`config.mk`:
```
export PLATFORM = ihp-sg13g2
export DESIGN_NAME = step_ctrl
export DESIGN_NICKNAME = d
export VERILOG_FILES = /design/src/rtl/step_ctrl_pkg.sv /design/src/rtl/key_debounce.sv /design/src/rtl/step_ctrl.sv
export SDC_FILE = /design/constraint.sdc
export NUM_CORES = 1
export LEC_CHECK = 0
export BUFFER_PORTS_ARGS = -buffer_cell sg13g2_buf_2
export CAP_MARGIN = 20
export CORE_MARGIN = 24
export CORE_UTILIZATION = 60
export DETAILED_ROUTE_END_ITERATION = 6
export MAX_ROUTING_LAYER = Metal4
export PLACE_DENSITY = 0.86
export SLEW_MARGIN = 30
export SYNTH_ARGS = -nofsm -noshare
export SYNTH_HDL_FRONTEND = slang
export SYNTH_SLANG_ARGS = --single-unit
export TNS_END_PERCENT = 30
```
`constraint.sdc`:
```
create_clock -name clk -period 2.16 [get_ports clk]
set_clock_uncertainty 0.1 [all_clocks]
set_input_delay 0.108 -clock clk [delete_from_list [all_inputs] [get_ports clk]]
set_output_delay 0.108 -clock clk [all_outputs]
set_load 0.005 [all_outputs]
```
`src/rtl/step_ctrl_pkg.sv`:
```
// rtl/step_ctrl_pkg.sv - shared state encoding and default board timing for step_ctrl
package step_ctrl_pkg;

  typedef enum logic {
    ST_STEP = 1'b0,
    ST_RUN  = 1'b1
  } state_t;

  // 20 ms debounce and 0.5 s run period at 50 MHz
  localparam int DEFAULT_DEBOUNCE_CYCLES = 1000000;
  localparam int DEFAULT_RUN_DIV         = 25000000;

endpackage

```
`src/rtl/key_debounce.sv`:
```
// rtl/key_debounce.sv - two-flop synchronizer, debounce counter and press-edge pulse for one key
module key_debounce #(
  parameter int DEBOUNCE_CYCLES = 1000000,
  parameter int CNT_W           = 20
) (
  input  logic clk,
  input  logic rst,
  input  logic key_raw,
  output logic key_level,
  output logic press_pulse
);

  localparam logic [CNT_W-1:0] CNT_LAST = CNT_W'(DEBOUNCE_CYCLES - 1);

  logic             sync_a;
  logic             sync_b;
  logic [CNT_W-1:0] cnt;
  logic             accept;

  // The new level is accepted once it has differed for DEBOUNCE_CYCLES consecutive edges
  assign accept = (sync_b != key_level) && (cnt == CNT_LAST);

  // Two-stage synchronizer; idle (released) level is 1
  always_ff @(posedge clk or posedge rst) begin
    if (rst) begin
      sync_a <= 1'b1;
      sync_b <= 1'b1;
    end else begin
      sync_a <= key_raw;
      sync_b <= sync_a;
    end
  end

  // Debounce counter: any agreement with the held level restarts the stability window
  always_ff @(posedge clk or posedge rst) begin
    if (rst) begin
      cnt         <= '0;
      key_level   <= 1'b1;
      press_pulse <= 1'b0;
    end else begin
      press_pulse <= accept && key_level;
      if (sync_b == key_level) begin
        cnt <= '0;
      end else if (accept) begin
        cnt       <= '0;
        key_level <= sync_b;
      end else begin
        cnt <= cnt + CNT_W'(1);
      end
    end
  end

endmodule

```
`src/rtl/step_ctrl.sv`:
```
// rtl/step_ctrl.sv - key-driven CPU clock-enable generator with single-step and free-run modes
module step_ctrl
  import step_ctrl_pkg::*;
#(
  parameter int DEBOUNCE_CYCLES = DEFAULT_DEBOUNCE_CYCLES,
  parameter int CNT_W           = 20,
  parameter int RUN_DIV         = DEFAULT_RUN_DIV,
  parameter int DIV_W           = 25
) (
  input  logic        clk,
  input  logic        rst,
  input  logic        key_step,
  input  logic        key_mode,
  output logic        cpu_en,
  output logic        run_mode,
  output logic [15:0] step_count
);

  localparam logic [DIV_W-1:0] DIV_LAST = DIV_W'(RUN_DIV - 1);

  state_t           state;
  state_t           state_next;
  logic [DIV_W-1:0] div;
  logic [DIV_W-1:0] div_next;
  logic             en_next;
  logic             step_press;
  logic             mode_press;
  logic             step_level;
  logic             mode_level;
  logic             unused_levels;

  key_debounce #(
    .DEBOUNCE_CYCLES(DEBOUNCE_CYCLES),
    .CNT_W          (CNT_W)
  ) u_step_key (
    .clk        (clk),
    .rst        (rst),
    .key_raw    (key_step),
    .key_level  (step_level),
    .press_pulse(step_press)
  );

  key_debounce #(
    .DEBOUNCE_CYCLES(DEBOUNCE_CYCLES),
    .CNT_W          (CNT_W)
  ) u_mode_key (
    .clk        (clk),
    .rst        (rst),
    .key_raw    (key_mode),
    .key_level  (mode_level),
    .press_pulse(mode_press)
  );

  // Debounced levels are not needed here; only the press events drive the controller
  assign unused_levels = step_level ^ mode_level;

  assign run_mode = (state == ST_RUN);

  // Next state, next enable and divider; a mode press always wins and cancels any pulse
  always_comb begin
    state_next = state;
    en_next    = 1'b0;
    div_next   = '0;
    unique case (state)
      ST_STEP: begin
        if (mode_press) state_next = ST_RUN;
        else            en_next    = step_press;
      end
      ST_RUN: begin
        if (mode_press)            state_next = ST_STEP;
        else if (div == DIV_LAST)  en_next    = 1'b1;
        else                       div_next   = div + DIV_W'(1);
      end
    endcase
  end

  // State, divider, registered enable and the step counter that tracks issued enables
  always_ff @(posedge clk or posedge rst) begin
    if (rst) begin
      state      <= ST_STEP;
      div        <= '0;
      cpu_en     <= 1'b0;
      step_count <= '0;
    end else begin
      state      <= state_next;
      div        <= div_next;
      cpu_en     <= en_next;
      step_count <= step_count + 16'(en_next);
    end
  end

endmodule

```
# Word-level counts from Yosys, hierarchy flattened
# Cells that the tools add are included.
# Widths: inputs -> output; s select.
dict set report totals {
  register_bits 91
  in_bits 4
  out_inout_bits 18
  elab_cells 48
}
dict set report op_classes {
  addsub 4
  eq_ne 7
  n_mux 14
  n_bitwise 3
  reduce_logical 6
}
# cell count
set op_table {}
lappend op_table {{$mux 20} 4}
lappend op_table {{$mux 25} 3}
lappend op_table {{$add 20x1->20 const B} 2}
lappend op_table {{$eq 20x20->1 const B} 2}
lappend op_table {{$add 25x1->25 const B} 1}
lappend op_table {{$eq 25x25->1 const B} 1}
lappend op_table {{$add 16x1->16} 1}
lappend op_table {{$mux 1} 5}
lappend op_table {{$logic_and 1x1->1} 4}
lappend op_table {{$pmux 1 s2} 2}
lappend op_table {{$reduce_and 2->1} 2}
lappend op_table {{$not 1->1} 3}
lappend op_table {{$eq 1x1->1} 2}
lappend op_table {{$ne 1x1->1} 2}

# Depth between registers and ports, before layout
# Gate-level depths: netlist of the first run.
dict set report logic_depth {
  ltp_word 5
  mapped_depth 8
}

# Cells and area by module
# Synthesis of the first run repeated with hierarchy kept, for this count alone.
dict set report hier_totals {
  cells_unflattened 429
  hier_area_um2 7958.0
}
# mod instances cells_each area_each_um2 seq_area_each_um2
set modules_own_cells {}
lappend modules_own_cells {key_debounce 2 115 2102.9 1175.7}
lappend modules_own_cells {step_ctrl 1 199 3752.2 2106.5}

# Worst setup path after synthesis of the first run
# OpenSTA, ideal clock, no wires.
dict set report synth_timing {
  path_type {register to register}
  start {register div[0]}
  end {register div[16]}
  setup_ns 0.120
  arrival_ns 1.041
  required_time_ns 1.940
  setup_slack_ns 0.898
  path_stages_with_launch 7
  period_less_slack_ns 1.262
  path_cell_list {dfrbpq_1 nand4_1 buf_4 nor4_2 nand4_1 xor2_1 nor2_2}
}
dict set report synth_via {
  elab_chain_cells 4
}
# element line
set synth_lines {}
lappend synth_lines {{start: declaration} step_ctrl.sv:23} ;# logic [DIV_W-1:0] div;
lappend synth_lines {{start signal: assignment} step_ctrl.sv:86} ;# div <= div_next;
lappend synth_lines {{$add 25x1->25 or $eq 25x25->1 (tied branches)} {step_ctrl.sv:72, step_ctrl.sv:71}}
lappend synth_lines {{$mux 25 *} step_ctrl.sv:71} ;# else if (div == DIV_LAST) en_next = 1'b1;
lappend synth_lines {{$mux 25 *} step_ctrl.sv:70} ;# if (mode_press) state_next = ST_STEP;
lappend synth_lines {{$mux 25 *} step_ctrl.sv:64} ;# unique case (state)
lappend synth_lines {{named net div_next[16]} step_ctrl.sv:24} ;# logic [DIV_W-1:0] div_next;
# Mark *: on every way through the listed nets, which the timed path passes. The rest lies on a longest branch.
# A chain may end at the register's enable or synchronous reset.

# Worst setup path after layout of the first run
dict set report layout_timing {
  start {register div[0]}
  end {register step_count[12]}
}
dict set report layout_via {
  elab_chain_cells 5
}
# element line
set layout_lines {}
lappend layout_lines {{$eq 25x25->1} step_ctrl.sv:71}
lappend layout_lines {{$mux 1} step_ctrl.sv:71}
lappend layout_lines {{$mux 1} step_ctrl.sv:70}
lappend layout_lines {{$pmux 1 s2} step_ctrl.sv:64}
lappend layout_lines {{$add 16x1->16} step_ctrl.sv:88} ;# step_count <= step_count + 16'(en_next);
lappend layout_lines {{end signal: assignment} step_ctrl.sv:88}
lappend layout_lines {{end: declaration} step_ctrl.sv:16} ;# output logic [15:0] step_count
# Every way passes these cells.

==> summary.md, run 1 <==
For the pin with the worst max-slew slack, the measured transition is 330 ps. The run gives 0 as the number of buffers inserted to repair setup after CTS. Relative to the synthesized area, the layout overhead comes to 7.96%.

Measured against the total synthesized area, the mux share comes to 0.454%. The total count of max-transition violations in the final report came out at 0. In this run the power density over the cells is 383 nW/µm². In this run the static leakage power is 0.292 µW. The mean post-synth cell area was 18.5 µm². The critical path goes through nand4_1, nor2_2, nand4_1, buf_1, buf_1, a21oi_1, xor2_1.

The critical path contains buffers and inverters numbering 2 combined. The area fraction in compound gates after synthesis was 2.04%. The hold violation total from the final report was 0; the antenna diode instance count was 0. Max-cap violations in this run came to 0. STA classifies the critical path startpoint as a flop. The HPWL after detailed placement is 8420 µm. For the clock buffer count from CTS, the log shows 17. In the routed layout, each cell is associated on average with a via count of 6.26. In this run the tool buffered the top-level ports with 21 buffer cells.

The warning count from the yosys run is 1, and the xor/xnor cell area share of the yosys netlist is 14.5%. Library cell occupying the most area in the post-synthesis netlist: sg13g2_dfrbpq_1. Global routing finished with a remaining overflow of 0.

The design received a total of 0 well taps at floorplan. Worst-skew pair later-pin latency: 330 ps. The simple-gate area share of the yosys netlist came out at 23.9%.

The tools report the clock tree root buffer cell as sg13g2_buf_4. The number of placed I/O pins is 22, and the synthesized instance count is 432. The dominant combinational cell family by area after synthesis is simple AND/OR/NAND/NOR gates. Maximum level of the CTS H-tree: 4. The logs give 3310 µW for the power consumption and 3024 for the via count.

After synthesis the cells add up to 8000 µm². The final routed wirelength across all metal layers is 11200 µm, and the total die area is 26700 µm². The critical path is of the reg -> reg type. The number of antenna violations at the first check in global routing was 0; the average wire per standard cell was 23.2 µm.

The run gives 598 MHz as the highest attainable clock frequency. For this run, design rule violations remaining after detail routing come to 0. Sorting the synthesized cells by how often they occur yields 91 x sg13g2_dfrbpq_1, 72 x sg13g2_nor2_1, 51 x sg13g2_xor2_1, 29 x sg13g2_xnor2_1.

Of the cells placed in the final design, the portion with a size suffix greater than 1 is 9.73%. Once the floorplan was initialized, standard cells occupied 63.4% of the core. The peak fanout along the critical path was 8; the count of nets after finishing was 484. The logs give 581 for the number of fillers in the final layout and 0 for the number of nets with antenna violations after detailed routing. The run finished, with violations left. Cell class contributing the biggest share of worst-path delay: simple AND/OR/NAND/NOR gates.

The congestion estimate from routability-driven global placement came to 0.629. The worst slew slack as a fraction of its limit is 86.8%, and the post-CTS resize count is 0. The core region is 12600 µm². After layout, the worst path uses 77.4% of the clock period.

The tools report the number of endpoints failing setup at the final stage as 0. The cell with the largest stage delay on the worst path is sg13g2_nand4_1. The tools report the number of max-fanout violations in the final report as 1.

Die width: 163 µm. Setup repair after global routing left no endpoint under its margin. sg13g2_dfrbpq_1 is the most common cell in the netlist.

Counting distinct cell types in the post-synthesis netlist gives 26. The critical path's largest stage delay came out at 300 ps. For the register-to-register setup slack, the log shows 490 ps. The first detailed-routing pass ran for 4 iterations. Counting every net in the synthesized netlist gives 436. The worst setup path is captured at a flop. The final reports fail on fanout limit. The maximum number of pins on one net before global-route repair is 17, and the top cell type's share of synthesized area is 55.7%. In this run, the number of DRC markers left after iteration 0 of detailed routing was 243. The number of storage elements in the synthesis netlist was 91.

Data on the critical path is required at its endpoint by 2260 ps. The count of hold buffers inserted by post-cts repair is 3. For the final routed database, the setup TNS stands at 0 ps.

Global routing used 8.39% of the available tracks. The tree built by TritonCTS fans out to 91 sinks. Ranked by total cell area, the synthesized netlist is headed by sg13g2_dfrbpq_1 56%, sg13g2_xor2_1 9.3%, sg13g2_nor2_1 6.5%, sg13g2_xnor2_1 5.3%, sg13g2_nand4_1 3.0%.

Time the worst path needs with I/O delays and setup: 1670 ps. The most used flip-flop cell after synthesis is sg13g2_dfrbpq_1. The die is 163 µm tall. The number of global-route vias before repair is 3132.

The number of placement rows came out at 29. TritonCTS built the clock tree. IR analysis of the VDD net gives a maximum drop of 2890 µV. Clock-pin slew was measured on the worst setup and hold paths at 40 ps. The tightest min-delay check is of the reg -> reg type. The first-pass GRT wire length was 19000 µm; the post-synthesis sequential area ratio was 55.7%.

Number of buffers on the longest clock path: 2. STA puts the critical path data arrival time at 1770 ps.
## through the flow
step | hold slack [ps] | setup slack [ps] | cells | utilization, % | cell area [µm²]
2_1_floorplan | 58.8 | 173 | 432 | - | 8000
3_3_place_gp | 84.5 | 607 | 458 | 64.7 | 8170
3_5_place_dp | 84.2 | 507 | 458 | 64.7 | 8170
4_1_cts | 93.6 | 489 | 483 | 68.4 | 8640
5_1_grt | 99.0 | 342 | 483 | 68.4 | 8640
6_report | 93.2 | 488 | 483 | 68.4 | 8640
## power by group
group | switching (µW) | internal [µW]
combinational | 32.8 | 15.3
sequential | 7.33 | 2290
clock | 401 | 565
## placed cells by master (no fill, tap or decap), types with 4 or more instances in the layout
cell	Yosys	routed
sg13g2_a21oi_1	16	16
sg13g2_and2_1	10	10
sg13g2_and3_1	8	8
sg13g2_and4_1	8	8
sg13g2_buf_1	8	22
sg13g2_buf_2	5	23
sg13g2_buf_8	1	16
sg13g2_dfrbpq_1	91	91
sg13g2_inv_1	13	18
sg13g2_nand2_1	26	26
sg13g2_nand2b_1	9	9
sg13g2_nand3_1	26	26
sg13g2_nand4_1	22	22
sg13g2_nor2_1	72	72
sg13g2_nor2_2	4	4
sg13g2_nor4_1	10	10
sg13g2_or2_1	4	4
sg13g2_xnor2_1	29	29
sg13g2_xor2_1	51	51
## worst reg2reg max path: stages, from the launching register on
cell             delay (ps)
sg13g2_dfrbpq_1         230
sg13g2_nand4_1          300
sg13g2_nor2_2           150
sg13g2_nand4_1          130
sg13g2_buf_1            180
sg13g2_buf_1            180
sg13g2_a21oi_1          120
sg13g2_xor2_1           140
## sequential cells by signal, indices dropped and copies added, names as in the netlist
register	count
cpu_en	1
div	25
run_mode	1
step_count	16
u_mode_key.cnt	20
u_mode_key.key_level	1
u_mode_key.press_pulse	1
u_mode_key.sync_a	1
u_mode_key.sync_b	1
u_step_key.cnt	20
u_step_key.key_level	1
u_step_key.press_pulse	1
u_step_key.sync_a	1
u_step_key.sync_b	1
## layout make-up
class / count / area (µm²) / share of cell area, %
inverters: 13 / 70.8 / 0.819
flip-flops and latches: 91 / 4460 / 51.6
repair buffers: 48 / 417 / 4.83
clock buffers: 17 / 392 / 4.54
multi-input cells: 309 / 3270 / 37.9
clock inverters: 5 / 27.2 / 0.315
## metal layers
layer	routed length (µm)	up-vias	global-route usage (%)
Metal5	0	-	-
Metal3	4480	46	8.49
Metal1	-	1616	-
Metal2	6560	1362	16.6
Metal4	155	0	0.0171
## path summary, 6_finish.rpt
check                                       start                  to  depth (start not counted)
min in group asynchronous                     rst  u_mode_key.cnt[16]                          3
worst min register to register  u_step_key.sync_a   u_step_key.sync_b                          0
worst max register to register             div[0]      step_count[12]                          7
max in group asynchronous                     rst   u_step_key.sync_a                          6
worst min-delay path            u_step_key.sync_a   u_step_key.sync_b                          0
worst max-delay path                       div[0]      step_count[12]                          7
## kinds of logic (layout without fill, tap and decap cells)
group | count (synthesis) | in the layout
xor+xnor | 80 | 80
compound gates | 18 | 18
simple gates | 209 | 209
buf+inv | 32 | 83
flops | 91 | 91
mux | 2 | 2
(Power assumes the default switching activity.)
==> run 2: changes to the inputs <==
CORE_UTILIZATION = 54   (was 60)
PLACE_DENSITY = 0.82   (was 0.86)
clock period = 1.34 ns   (was 2.16 ns; I/O delays follow)
==> run 2 against run 1 <==
Effect of this change:
- first-iteration DRC count fell by 44%
- worst setup slack lost 500 ps
- hold slack lost 79 ps
- die area grew 7.8%
- utilization fell by 3.9 points
- register-to-register slack lost 500 ps
- cell count rose by 9.7%
- the flow finishes with violations (fanout limit, setup timing)
- design area increased by 6.3%
- critical path type unchanged
- global-route usage decreased by 0.48 points
- critical path depth stayed put
- clock power up 61%
- non-clock buffer count up 47
==> summary.md, run 2 (synthesis results as in run 1) <==
The final worst setup slack came out at -16.0 ps. The tree is rooted in a sg13g2_buf_4. For this configuration, the core starts out at a cell density of 56.2%. The first routing iteration left 137 violations. Entering global routing, the biggest net connects 17 pins. The clock-pin slew of the registers on the worst-case setup and hold paths was 40 ps. The final reports fail on fanout limit, setup timing. The top cell types in the final layout, fill and taps aside, are 85 x sg13g2_dfrbpq_1, 70 x sg13g2_nor2_1, 59 x sg13g2_buf_1. Fraction of final layout cells sized beyond drive strength 1: 16.6%. For the final routed database, the setup TNS stands at -16.0 ps. Half-perimeter wire length after placement: 8460 µm.

The average wire per standard cell was 22.4 µm. The region available for standard cell placement spans 14200 µm². The part of the power in the clock network is 29.2%, and the number of tap cells added at floorplan is 0.

Power spread over the standard cell area amounts to 582 nW/µm². 22 I/O pins were placed. The total die area is 28800 µm². The floorplan die height is 170 µm. The critical path data arrival time is 1460 ps.

The critical setup path kind is reg -> reg. The hold violation total from the final report is 0, and the total global-route track usage is 7.90%. Net switching is 13.4% of the power.

Register containing the most flip-flops in the final layout: div. Leaving out fill and tap cells, the most frequent cell in the layout is sg13g2_dfrbpq_1. The sequential power share is 69.2%, and the number of antenna violations at the first check in global routing is 0. For this design the static power due to leakage is 0.373 µW. STA classifies the critical path startpoint as a flop. The power consumption was 5340 µW; the number of search-and-repair iterations in the first detailed-routing pass was 4.

CTS saw 91 sinks. Relative to the synthesized area, the layout overhead comes to 14.7%. CTS built an H-tree with a depth of 4.

The endpoint kind of the worst setup timing path is a flop. The routed via count divided by cell count was 6.08. The number of max-fanout violations in the final report came out at 1.

The tightest min-delay check is of the in -> async type. The run gives 737 MHz as the highest attainable clock frequency. The flip-flop count of the largest register, all copies and words added is 25, and the maximum vdd drop is 9170 µV. The share of total power dissipated in combinational logic is 1.6%.

Along the worst path, the maximum fanout reaches 6. Summing over every cut layer, the via total after detailed routing is 3223. Data required time at the worst endpoint: 1440 ps. For the final routed wirelength across all metal layers, the log shows 11900 µm. The number of nets with antenna violations after detailed routing is 0. The logs give 0 for the max capacitance violation total and 14.2 ps for the minimum hold slack.

In the final layout, the registers with the most flip-flops are div: 25 flops, u_mode_key.cnt: 20 flops, u_step_key.cnt: 20 flops. TritonCTS created 17 clock buffers. Total count of max-transition violations in the final report: 0. The number of buffers on the longest clock path was 2. For the number of placement rows, the log shows 31. The flow ran to the end, but the final reports show violations.

TritonCTS built the clock tree. Cell internal power was estimated by the tool at 4630 µW. In the routed design, unresolved DRC markers number 0.

The final critical path takes up 101% of the cycle. For the antenna diode instance count, the log shows 0. For the worst slew slack as a fraction of its limit, the log shows 88.9%.

The time the worst path needs with I/O delays and setup is 1360 ps, and the number of endpoints failing setup at the final stage is 1. The analysis attributes to net switching a power of 717 µW. Pre-CTS setup slack: -18.0 ps.

The total global routing overflow came out at 0. Setup repair after global routing could not meet its margin everywhere. The quantity of I/O buffers inserted on ports was 21; the final RePlAce weighted congestion was 0.617. The floorplan step set the die width to 170 µm.

After the last flow step, the layout net total stands at 531. The tools report the number of global-route vias before repair as 3312. Measured on the finished design, the core utilization comes to 64.5%. The clock reaches the later pin of the worst-skew pair after 330 ps.

The first global-routing pass estimated 19500 µm of wire. For the pin with the worst max-slew slack, the measured transition is 279 ps.
## run 2: area by class of cell
| cell class | count | area (µm²) |
|---|---|---|
| Fill cell | 657 | 5050 |
| Sequential cell | 91 | 4470 |
| Multi-Input combinational cell | 309 | 3400 |
| Timing Repair Buffer | 95 | 820 |
| Clock buffer | 17 | 392 |
| Inverter | 13 | 72.6 |
| Clock inverter | 5 | 27.2 |
## run 2: layer usage
layer	GRT usage, %	up-vias	routed length [µm]
Metal1	-	1707	-
Metal2	15.3	1468	7000
Metal3	8.29	48	4610
Metal4	0	0	233
Metal5	-	-	0
## run 2: through the flow
step                      area [µm²]  instances
after floorplan                 8000        432
after global placement          8450        492
after detailed placement        8450        492
after CTS                       8940        519
after global routing            9180        530
final                           9180        530
## run 2: power groups by stage
stage,combinational [µW],sequential (µW),clock (µW)
3_3_place_gp,81.4,3730,0
5_1_grt,99.1,3690,1700
3_5_place_dp,84.5,3730,0
2_1_floorplan,49.1,3740,0
6_report,87.5,3700,1560
4_1_cts,88.6,3690,1600
## run 2: worst paths after layout
path,start,endpoint,slack (ps),depth (start not counted)
min in group clk,u_step_key.sync_a,u_step_key.sync_b,90,0
hold / removal,rst,step_count[6],10,3
setup / recovery,div[2],div[12],-20,7
setup reg to reg,div[2],div[12],-20,7
hold reg to reg,u_step_key.sync_a,u_step_key.sync_b,90,0
max in group asynchronous,rst,div[10],760,4
## run 2: worst max-delay path, cell delays in order (launching register included)
cell and delay (ps):
sg13g2_dfrbpq_2 200, sg13g2_nand4_1 120, sg13g2_buf_4 120, sg13g2_buf_2 90, sg13g2_nor3_1 240, sg13g2_nand3_1 150, sg13g2_xor2_1 120, sg13g2_nor2_1 80
## run 2: timing repair
item | 4_1_cts | 5_1_grt
pin swaps | 5 | 15
hold buffers | 2 | 0
endpoints found under the hold margin | 2 | 0
resized for setup | 2 | 34
setup buffers | 3 | 11
endpoints found under the setup margin | 5 | 42
==> run 3: changes to the inputs <==
BUFFER_PORTS_ARGS = -buffer_cell sg13g2_buf_1   (was -buffer_cell sg13g2_buf_2)
==> run 3 against run 2 <==
Effect of this change:
- the run ends with fanout limit unresolved
- routed wire length decreased by 0.59%
- die area is the same
- fmax rose by 2.5%
- register-to-register slack better by 30 ps
- clock power is essentially flat
- clock-buffer cell count stayed put
- largest power group unchanged
==> summary.md, run 3 (synthesis results as in run 1) <==
The worst setup path is of the reg -> reg kind. Summed over all nets, wire length on Metal4 after detailed routing comes to 360 µm. Data arrives at the worst endpoint at 1440 ps.

More flip-flops sit in one register than any other, and that register is div. The repair_antennas step left the layout with diodes totalling 0. The H-tree was split into 4 levels. CTS placed an instance of sg13g2_buf_4 at the clock tree root. The run gives 756 MHz as the highest attainable clock frequency.

The end point of the worst hold path is u_mode_key.sync_b. Among cell families on the critical path, the largest total delay comes from simple AND/OR/NAND/NOR gates. Setup violations remaining at the end of the flow were counted as 0. The worst setup path is launched from a flop.

The tools report the endpoint kind of the worst setup timing path as a flop. Dividing the detail-routed via count by the number of cells gives 6.06. For the number of global-route vias before repair, the log shows 3255. The tools report the register-to-register setup slack as 20 ps. For the number of placed I/O pins, the log shows 22. The max capacitance violation total is 0, and the number of search-and-repair iterations in the first detailed-routing pass is 4. Final routed wirelength across all metal layers: 11800 µm. Entering global routing, the biggest net connects 17 pins. The final reports fail on fanout limit.

The number of clock sinks was 91. Input and output buffers added on the ports amount to 21. Number of placement rows: 31. The later pin in the worst-skew pair is clocked with a latency of 340 ps. The number of antenna violations at the first check in global routing came out at 0. Net switching is 13.2% of the power. Of the total power, registers draw 69.3%. In this run the horizontal extent of the chip is 170 µm. The run gives 19100 µm as the first-pass GRT wire length. In this run the power density over the cells is 586 nW/µm². The logs give 6410 µV for the maximum vdd drop and 1460 ps for the data required time at the worst endpoint. Counting instances, the worst hold path has a depth of 0. The final RePlAce weighted congestion was 0.626. The peak fanout along the critical path was 5; the area of the placeable core was 14200 µm². The largest registers in the layout are div: 25 flops, u_mode_key.cnt: 20 flops, u_step_key.cnt: 20 flops. The worst hold path begins at u_mode_key.sync_a. The flow ran to the end, but the final reports show violations.

The detailed router finished its first iteration with 202 violations. The clock network is responsible for 29.1% of the overall power. TritonCTS built the clock tree. Of the available clock period, the critical path in the final layout requires 98.8%. The run gives 0 as the post-detailed-route DRC marker count. In this run the critical register-to-register path is launched from u_mode_key.press_pulse.

In this design, the stage delay of the slowest critical-path cell is 290 ps. Measured in cells, the most critical reg-to-reg path has a length of 5. At the pin with the least slew margin, the transition time is 267 ps.

Combinational logic is responsible for 1.7% of the overall power. The Metal3 layer wire length in the routed design was 4590 µm. The via count was 3181.

In the layout the commonest cells are 85 x sg13g2_dfrbpq_1, 71 x sg13g2_buf_1, 70 x sg13g2_nor2_1. The total global-route track usage came out at 7.71%. The path category of the worst min-delay check was reg -> reg. The tools report the clock buffer count from CTS as 17.

The wire length on Metal2 came out at 6830 µm. Destination of the worst register-to-register timing path: step_count[15]. The logs give 0 for the hold violation total from the final report and 2 for the number of buffers on the longest clock path.

Total count of max-transition violations in the final report: 0. Setup repair after global routing could not meet its margin everywhere. The cell with the largest stage delay on the worst path is sg13g2_nor4_1. The smallest clock period supported by the final layout is computed as 1320 ps. The flip-flop count of the largest register, all copies and words added works out to 25.

The count of nets after finishing was 526; the pre-CTS setup slack was -63.3 ps. Relative to the synthesized area, the layout overhead comes to 13.7%. The initial utilization of the core area, before any placement, comes to 56.2%. The average wire per standard cell was 22.4 µm.

The design draws 5330 µW. The fraction of final layout cells sized beyond drive strength 1 works out to 13.0%. Clock-pin slew was measured on the worst setup and hold paths at 30 ps. Hold is met by 95.3 ps. The run gives 1 as the number of max-fanout violations in the final report. In the post-route analysis, the smallest setup slack over all paths is 16.4 ps. For the total die area, the log shows 28800 µm². Traced cell by cell, the critical path runs through nand3b_1, nor4_1, nand3_1, a21oi_2, xor2_1.

In this run the tightest slew margin relative to its limit is 89.3%. The library cell used most frequently in the layout, excluding fill and tap cells, is sg13g2_dfrbpq_1. Cell internal power was estimated by the tool at 4630 µW. Summed over all layers, the global routing overflow is 0. The leakage power came out at 0.371 µW. After legalization and detailed placement, the total HPWL measured 8480 µm.

The analysis attributes to net switching a power of 705 µW. For the number of tap cells added at floorplan, the log shows 0. In this run the vertical extent of the chip is 170 µm.

The number of buffer and inverter instances along the worst setup path was 0. The number of nets with antenna violations after detailed routing came out at 0.
[run 3: cell types whose count changed in the layout (fill, tap and decap cells not counted), moves of 4 or more]
cell,before,now
sg13g2_a21oi_1,4,8
sg13g2_buf_1,59,71
sg13g2_a21oi_2,12,8
sg13g2_buf_2,28,10
[run 3: worst max-delay path by stage]
stage,start,end,cells after the start
2_1_floorplan,div[0],div[16],6
3_3_place_gp,div[8],step_count[6],7
3_5_place_dp,div[9],step_count[8],7
4_1_cts,div[9],step_count[8],7
5_1_grt,u_mode_key.press_pulse,step_count[15],5
6_report,u_mode_key.press_pulse,step_count[15],5
[run 3: what timing repair did]
action                                 4_1_cts  5_1_grt
resized for setup                            1       30
hold buffers                                 3        0
setup buffers                                0       17
setup endpoints to repair                   16       39
endpoints found under the hold margin        9        0
pin swaps                                    1       19
[run 3: area by class of cell]
type	instances	area, µm²
fill	682	5130
timing repair buffer	90	742
inverter	13	72.6
clock buffer	17	392
multi-input combinational	309	3390
sequential	91	4470
clock inverter	5	27.2
[run 3: power groups by stage]
stage / combinational (µW) / sequential, µW / clock [µW]
global placement: 81.6 / 3730 / 0
detailed placement: 84.2 / 3730 / 0
floorplan: 49.1 / 3740 / 0
CTS: 89.6 / 3690 / 1580
global route: 99.2 / 3690 / 1690
finish: 88.4 / 3700 / 1550
[run 3: through the flow]
stage / area, µm² / cells / setup TNS, ps / util (%)
2_1_floorplan: 8000 / 432 / 0 / -
3_3_place_gp: 8350 / 483 / 0 / 58.7
3_5_place_dp: 8350 / 483 / -133 / 58.7
4_1_cts: 8830 / 508 / -15.4 / 62.1
5_1_grt: 9100 / 525 / -853 / 63.9
6_report: 9100 / 525 / 0 / 63.9
[run 3: layer usage]
layer   track usage (%)  share of wire (%)  vias to the layer above
Metal1                -                  -                     1699
Metal2             14.8                 58                     1425
Metal3             8.01                 39                       57
Metal4            0.219                3.1                        0
Metal5                -                  0                        -
